$ cat src/rtl/rr_mux_arbiter.sv
// Round-robin arbiter for a 4:1 channel mux: registered one-hot grant, binary select,
// and a bounded hold time per grant so that no requester starves.
module rr_mux_arbiter #(
    parameter int HOLD_MAX = 8
) (
    input  logic       clk,
    input  logic       rst,
    input  logic [3:0] req,
    output logic [1:0] sel,
    output logic [3:0] grant,
    output logic       grant_valid
);

    localparam int CNT_W = $clog2(HOLD_MAX + 1);
    localparam logic [CNT_W-1:0] HOLD_C = CNT_W'(HOLD_MAX);

    typedef enum logic {IDLE, BUSY} state_t;

    state_t           state, state_n;
    logic [1:0]       last, last_n;
    logic [CNT_W-1:0] cnt, cnt_n;
    logic [1:0]       sel_n;
    logic [3:0]       grant_n;
    logic             valid_n;

    // Scan from+1, from+2, ... and finish on 'from' itself, so a lone holder can win again.
    function automatic logic [1:0] pick(input logic [3:0] r, input logic [1:0] from);
        logic [1:0] idx;
        logic [1:0] w;
        logic       found;
        w     = from;
        found = 1'b0;
        for (int i = 1; i <= 4; i++) begin
            idx = from + 2'(i);
            if (!found && r[idx]) begin
                w     = idx;
                found = 1'b1;
            end
        end
        return w;
    endfunction

    always_ff @(posedge clk) begin
        if (rst) begin
            state       <= IDLE;
            last        <= 2'd3;
            cnt         <= '0;
            sel         <= 2'd0;
            grant       <= 4'b0000;
            grant_valid <= 1'b0;
        end else begin
            state       <= state_n;
            last        <= last_n;
            cnt         <= cnt_n;
            sel         <= sel_n;
            grant       <= grant_n;
            grant_valid <= valid_n;
        end
    end

    always_comb begin
        state_n = state;
        last_n  = last;
        cnt_n   = cnt;
        sel_n   = sel;
        grant_n = grant;
        valid_n = grant_valid;

        case (state)
            IDLE: begin
                if (req != 4'b0000) begin
                    sel_n   = pick(req, last);
                    grant_n = 4'b0001 << pick(req, last);
                    valid_n = 1'b1;
                    cnt_n   = CNT_W'(1);
                    state_n = BUSY;
                end else begin
                    grant_n = 4'b0000;
                    valid_n = 1'b0;
                end
            end
            BUSY: begin
                if (req[sel] && (cnt < HOLD_C)) begin
                    cnt_n = cnt + CNT_W'(1);
                end else begin
                    // Release and re-arbitrate on the same edge to avoid an idle bubble.
                    last_n = sel;
                    if (req != 4'b0000) begin
                        sel_n   = pick(req, sel);
                        grant_n = 4'b0001 << pick(req, sel);
                        valid_n = 1'b1;
                        cnt_n   = CNT_W'(1);
                    end else begin
                        grant_n = 4'b0000;
                        valid_n = 1'b0;
                        cnt_n   = '0;
                        state_n = IDLE;
                    end
                end
            end
            default: begin
                state_n = IDLE;
            end
        endcase
    end

endmodule

$ cat config.mk
export PLATFORM = asap7
export DESIGN_NAME = rr_mux_arbiter
export DESIGN_NICKNAME = d
export VERILOG_FILES = /design/src/rtl/rr_mux_arbiter.sv
export SDC_FILE = /design/constraint.sdc
export NUM_CORES = 1
export LEC_CHECK = 0
export ABC_AREA = 1
export BUFFER_PORTS_ARGS = -buffer_cell BUFx3_ASAP7_75t_R
export CORE_MARGIN = 2
export CORE_UTILIZATION = 29
export CORNER = BC
export CTS_CLUSTER_SIZE = 24
export DETAILED_ROUTE_END_ITERATION = 8
export SLEW_MARGIN = 5
export SYNTH_ARGS = -nofsm -noshare
export SYNTH_HDL_FRONTEND = slang
export SYNTH_SLANG_ARGS = --single-unit
export TNS_END_PERCENT = 100
$ cat constraint.sdc
# times in ps, capacitances in fF
create_clock -name clk -period 240 [get_ports clk]
set_input_delay 48 -clock clk [delete_from_list [all_inputs] [get_ports clk]]
set_output_delay 48 -clock clk [all_outputs]
set_load 2 [all_outputs]
# --- Yosys cells after proc, flatten, opt, wreduce, memory -nomap -nowiden ---
# Index checks and enable logic that the tools add are counted.
classes:
  add_sub_neg: 7
  n_lt_le_gt_ge: 9
  n_eq_ne: 3
  shifts: 2
  n_mux: 64
  bitwise_logic: 2
  n_reduce_logical: 16
op_table:
  columns: ["cell", "n"]
  rows:
  - ["two-way mux 1 bit", 33]
  - ["two-way mux 2 bit", 13]
  - ["less-than comparator 2 x 3 -> 1 bit (second input constant)", 8]
  - ["two-way mux 4 bit", 5]
  - ["binary-select mux 1 bit (select 2 bit)", 8]
  - ["case mux 4 bit (2 select lines)", 2]
  - ["adder 2 bit (second input constant)", 4]
  - ["left shift 1 x 2 -> 4 bit (first input constant)", 2]
  - ["logical AND 1 bit", 7]
  - ["logical NOT 1 bit", 6]
  - ["adder 2 x 1 -> 2 bit (second input constant)", 2]
  - ["adder 4 x 1 -> 4 bit (second input constant)", 1]
  - ["less-than comparator 4 bit (second input constant)", 1]
  - ["inequality test 2 bit (second input constant)", 2]
  - ["case mux 1 bit (2 select lines)", 2]
  - ["case mux 2 bit (2 select lines)", 1]
  - ["nonzero test 4 bit", 1]
  - ["AND reduction 3 bit", 1]
  - ["inequality test 2 x 1 -> 1 bit (second input constant)", 1]
  - ["inverter 1 bit", 2]
  - ["AND reduction 2 bit", 1]
word_totals:
  ff_bits: 14
  input_bits: 6
  out_inout_bits: 7
  word_cells: 109

# --- Logic depth before layout (Yosys ltp) ---
depth:
  word_depth: 29
  mapped_depth: 14
  mapped_depth_nobuf: 13

# --- Worst setup path before layout ---
# No wires, ideal clock.
synth_path:
  kind: "flip-flop to flip-flop"
  startpoint: "reg last[0]"
  endpoint: "reg grant[0]"
  setup_ps: 15.3
  arrival_ps: 193.3
  required_ps: 224.7
  path_slack_ps: 31.4
  stages_incl_launch_ff: 13
  n_path_buf: 1
  synth_period_minus_slack_ps: 208.6
  cell_sequence: "DFFHQNx1 BUFx12f NAND2x2 OAI21x1 NAND2x1 NAND2x2 NOR2x2 NAND2x2 NOR2x2 INVx2 AOI21x1 AOI21x1 AOI21x1"
synth_between:
  elab_chain_len: 24
  word_cells_on_any_way: 35
  classes_between: "add/sub: 3; shift: 1; mux: 25; reduce/logical: 6"
synth_rtl:
  columns: ["item", "line_no", "rtl"]
  rows:
  - ["from (decl)", "20", "logic [1:0] last, last_n;"]
  - ["from (signal assigned)", "53", "last <= last_n;"]
  - ["adder 2 x 1 -> 2 bit", "34", "idx = from + 2'(i);"]
  - ["binary-select mux 1 bit (select 2 bit)", "35", "if (!found && r[idx]) begin"]
  - ["two-way mux 1 bit (not written as such)", "35", null]
  - ["two-way mux 1 bit", "35", null]
  - ["two-way mux 1 bit", "71", "if (req != 4'b0000) begin"]
  - ["two-way mux 1 bit", "69", "case (state)"]
  - ["logical NOT 1 bit", "35", null]
  - ["logical AND 1 bit", "35", null]
  - ["[8 not listed]", null, null]
  - ["logical NOT 1 bit", "35", null]
  - ["logical AND 1 bit", "35", null]
  - ["two-way mux 2 bit *", "35", null]
  - ["two-way mux 2 bit *", "71", null]
  - ["two-way mux 2 bit *", "69", null]
  - ["left shift 1 x 2 -> 4 bit *", "73", "grant_n = 4'b0001 << pick(req, last);"]
  - ["two-way mux 4 bit *", "71", null]
  - ["case mux 4 bit (2 select lines) *", "69", null]
  - ["to (signal assigned)", "56", "grant <= grant_n;"]
  - ["to (decl)", "10", "output logic [3:0] grant,"]
# Every way passes the cells marked *; elsewhere a longest branch is shown, timed or not. The select of a mux whose other input is x is not followed.
# A chain may end at the register's enable or synchronous reset.

# --- Worst setup path after layout ---
layout_path:
  startpoint: "reg sel[0]"
  endpoint: "reg cnt[2]"
layout_between:
  elab_chain_len: 5
layout_rtl:
  columns: ["item", "line_no", "rtl"]
  rows:
  - ["from (decl)", "9", "output logic [1:0] sel,"]
  - ["from (signal assigned)", "55", "sel <= sel_n;"]
  - ["binary-select mux 1 bit (select 2 bit)", "83", "if (req[sel] && (cnt < HOLD_C)) begin"]
  - ["two-way mux 1 bit (not written as such)", "83", null]
  - ["logical AND 1 bit", "83", null]
  - ["two-way mux 4 bit", "83", null]
  - ["case mux 4 bit (2 select lines)", "69", null]
  - ["to (signal assigned)", "54", "cnt <= cnt_n;"]
  - ["to (decl)", "21", "logic [CNT_W-1:0] cnt, cnt_n;"]
# Every way passes these cells. The select of a mux whose other input is x is not followed.

==> results_tabular.tex <==
\begin{tabular}{lr}
\hline
Metric & Value \\
\hline
\multicolumn{2}{l}{\textbf{Drt}} \\
Final routed wirelength across all metal layers & 327 um \\
Average vias per placed instance & 5.07 \\
Remaining antenna violation count & 0 \\
DRT M2 WL & 159 um \\
DRC & 0 \\
Uppermost metal layer occupied by signal nets & M5 \\
Wire length per cell & 1.26 um \\
Routed length on M3 & 141 um \\
Count of vias placed by the detailed router & 1313 \\
Number of iterations in the first detailed-routing pass & 2 \\
Initial drt markers & 48 \\
M4 WL post-DR & 20 um \\
\multicolumn{2}{l}{\textbf{Timing}} \\
Finish-stage setup viols & 0 \\
Transition time at the pin with the least slew margin & 62.9 ps \\
Slew margin rel. & 0.803 \\
Max Clk Rate & 4740 MHz \\
Unrepaired setup endpoints after global routing & no \\
Final Hold Fails & 0 \\
Final period utilization & 0.879 \\
Final Skew & 2.15 ps \\
Post-layout minimum cycle time & 211 ps \\
Minimum setup slack in the final design & 28.9 ps \\
Max-slew violations & 0 \\
Sum Neg Setup Slack & 0 ps \\
\multicolumn{2}{l}{\textbf{Final layout}} \\
Ant diodes & 0 \\
\# nets final & 205 \\
Final standard cell area without fillers & 23.9 sq um \\
Non-filler cells in the finished layout & 259 \\
Area added between synthesis and finish & 11.2\% \\
Count of filler cells inserted in the layout & 349 \\
Layout cell share with drive strength beyond 1 & 0.365 \\
\multicolumn{2}{l}{\textbf{Clock tree}} \\
Post-CTS sizing & 0 \\
Clock buffer depth & 2 \\
TritonCTS sink count & 14 \\
Cts bufs inserted & 3 \\
Post-CTS Setup Inserts & 0 \\
Clock edge transition at the registers on the reported setup and hold paths & 18 ps \\
CTS Root Cell & BUFx2\_ASAP7\_75t\_R \\
Count of H-tree levels built during CTS & 1 \\
CTS tree & built \\
Hold-fix buffers, CTS & 0 \\
Clock latency at the later pin of the worst-skew pair & 31 ps \\
\multicolumn{2}{l}{\textbf{Place}} \\
Post-place instance area & 23.7 sq um \\
Post-DP HPWL & 288 um \\
RD Place Congestion & 0.544 \\
Placed cell count & 256 \\
Placement-stage worst setup slack & 18.9 ps \\
Count of port buffers added during placement & 12 \\
\multicolumn{2}{l}{\textbf{Floorplan}} \\
Io pins & 13 \\
Die area & 159 sq um \\
Die extent in x & 12.6 um \\
Core area & 71.4 sq um \\
Vertical die dimension & 12.6 um \\
Floorplan row count & 31 \\
Effective utilization at floorplan & 0.301 \\
\multicolumn{2}{l}{\textbf{Setup path}} \\
Worst-case reg-to-reg path depth & 10 \\
CP startpoint kind & flip-flop \\
Beginning of the critical path & sel[0] \\
Critical Setup Path Class & flip-flop to flip-flop \\
Reg2reg start & sel[0] \\
Cell with the most instances on the worst path & NOR2x1\_ASAP7\_75t\_R \\
CP Data Arrival Time & 235 ps \\
Cells traversed along the worst timing path & BUFx3 -> INVx8 -> NAND2x2 -> NAND2x1 -> AO21x1 -> NOR2x1 -> AND2x2 -> INVx1 -> NOR2x1 -> OA211x2 \\
CP required & 264 ps \\
Worst setup endpoint & cnt[2] \\
Slowest stage cell, crit path & DFFHQNx1\_ASAP7\_75t\_R \\
CP Capture Type & flip-flop \\
Slowest stage delay, CP & 37 ps \\
Largest fanout on the critical path & 11 \\
Crit path buffers/inverters & 3 \\
Kind of cell with the highest combined delay on the critical path & simple AND/OR/NAND/NOR gates \\
Critical path depth & 10 \\
Worst reg2reg setup slack & 29 ps \\
End of the worst register-to-register path & cnt[2] \\
\multicolumn{2}{l}{\textbf{Logic synthesis}} \\
Post-synthesis sequential area ratio & 0.190 \\
Number of cells produced by synthesis & 185 \\
Mapped Nets & 191 \\
Ranking of synthesized cells by area & DFFHQNx1\_ASAP7\_75t\_R, NAND2x1\_ASAP7\_75t\_R, NAND2x2\_ASAP7\_75t\_R \\
Netlist cell types & 27 \\
Proportion of netlist area held by the largest area contributor & 0.190 \\
Post-synthesis cell type with the largest combined area & DFFHQNx1\_ASAP7\_75t\_R \\
Number of register bits inferred by synthesis & 14 \\
Average instance area after synthesis & 0.116 sq um \\
Cell Area, Synth & 21.5 sq um \\
Synth warn & 1 \\
\multicolumn{2}{l}{\textbf{Pwr}} \\
Leakage power of the design & 14.9 nW \\
Pwr per Cell Area & 33500 mW/mm\^{}2 \\
Total power of the final layout & 0.000801 W \\
Largest voltage drop on the vdd net & 5210 uV \\
\multicolumn{2}{l}{\textbf{Hold path}} \\
Launch instance of the worst min-delay path & rst \\
Hold/Removal Path Class & input pin to flip-flop \\
\multicolumn{2}{l}{\textbf{Outcome}} \\
Run status & finished clean \\
\multicolumn{2}{l}{\textbf{Global route}} \\
Pin count of the biggest net entering global routing & 15 \\
Remaining global-route overflow & 0 \\
Via count of the first global-routing pass & 1233 \\
GRT Resource Usage Total & 0.0259 \\
First-pass GRT wire length & 555 um \\
\multicolumn{2}{l}{\textbf{Flow run}} \\
Number of violations of the max-capacitance limit & 0 \\
\hline
\end{tabular}
==> cell type report <==
class                   count  area [sq um]  area share
clock buffers               3         0.219     0.00915
inverters                  33          1.71      0.0713
multi-input cells         131          14.6       0.612
flip-flops and latches     14          4.08       0.171
well taps                  62          1.81      0.0756
repair buffers             16          1.46      0.0610
==> state kept, by name (all words and copies together), names as in the netlist <==
| register | cells |
|---|---|
| cnt | 4 |
| grant | 4 |
| last | 2 |
| sel | 2 |
| grant_valid | 1 |
| state | 1 |
==> routing by layer <==
layer | GRT usage | up-vias
M6 | 0 | 0
M3 | 0.0445 | 28
M2 | 0.0647 | 675
M1 | - | 604
M4 | 0.0123 | 6
M7 | 0 | -
M5 | 0.00478 | 0
==> logic make-up after synthesis <==
family | share of synthesized area
AO/OA/AOI/OAI | 0.252
flip-flops | 0.190
XOR/XNOR | 0.0386
buffers and inverters | 0.129
AND/OR/NAND/NOR | 0.390
==> Yosys cell counts (all sizes together) <==
cell type and count:
NAND2 35, OA211 1, AO21 16, AOI22 1, OA21 8, XOR2 3, AND2 6, AOI21 16
XNOR2 2, BUF 7, OAI21 7, DFFHQN 14, INV 33, NAND3 2, AO31 1, NOR2 21
NOR3 4, AND4 1, AND3 7
==> cell usage in the layout (no fill, tap or decap), drive strengths merged, types with 2 or more instances in the layout <==
cell,instances
INV,33
NAND2,35
XNOR2,2
DFFHQN,14
NOR2,21
XOR2,3
AO21,16
AND2,6
AOI21,16
OAI21,7
NOR3,4
OA21,8
AND3,7
BUF,19
NAND3,2
==> through the flow <==
stage | hold WS [ps] | util
2_1_floorplan | 44.1 | -
6_report | 30.3 | 0.335
4_1_cts | 29.4 | 0.335
3_5_place_dp | 46.0 | 0.332
5_1_grt | 29.1 | 0.335
3_3_place_gp | 45.9 | 0.332
==> report_power, final <==
part	total [W]	internal [W]	switching, W
logic	0.000607	0.000234	0.000373
clock network	0.0000443	0.0000170	0.0000273
registers	0.000150	0.000130	0.0000199
==> worst min path at each step <==
stage | endpoint | slack, ps | cells past startpoint
2_1_floorplan | grant[0] | 44 | 2
3_3_place_gp | grant[1] | 46 | 2
3_5_place_dp | grant[1] | 46 | 2
4_1_cts | grant[3] | 29 | 2
5_1_grt | grant[3] | 29 | 2
6_report | grant[3] | 30 | 2
No activity file was read; power rests on OpenSTA's default activity.
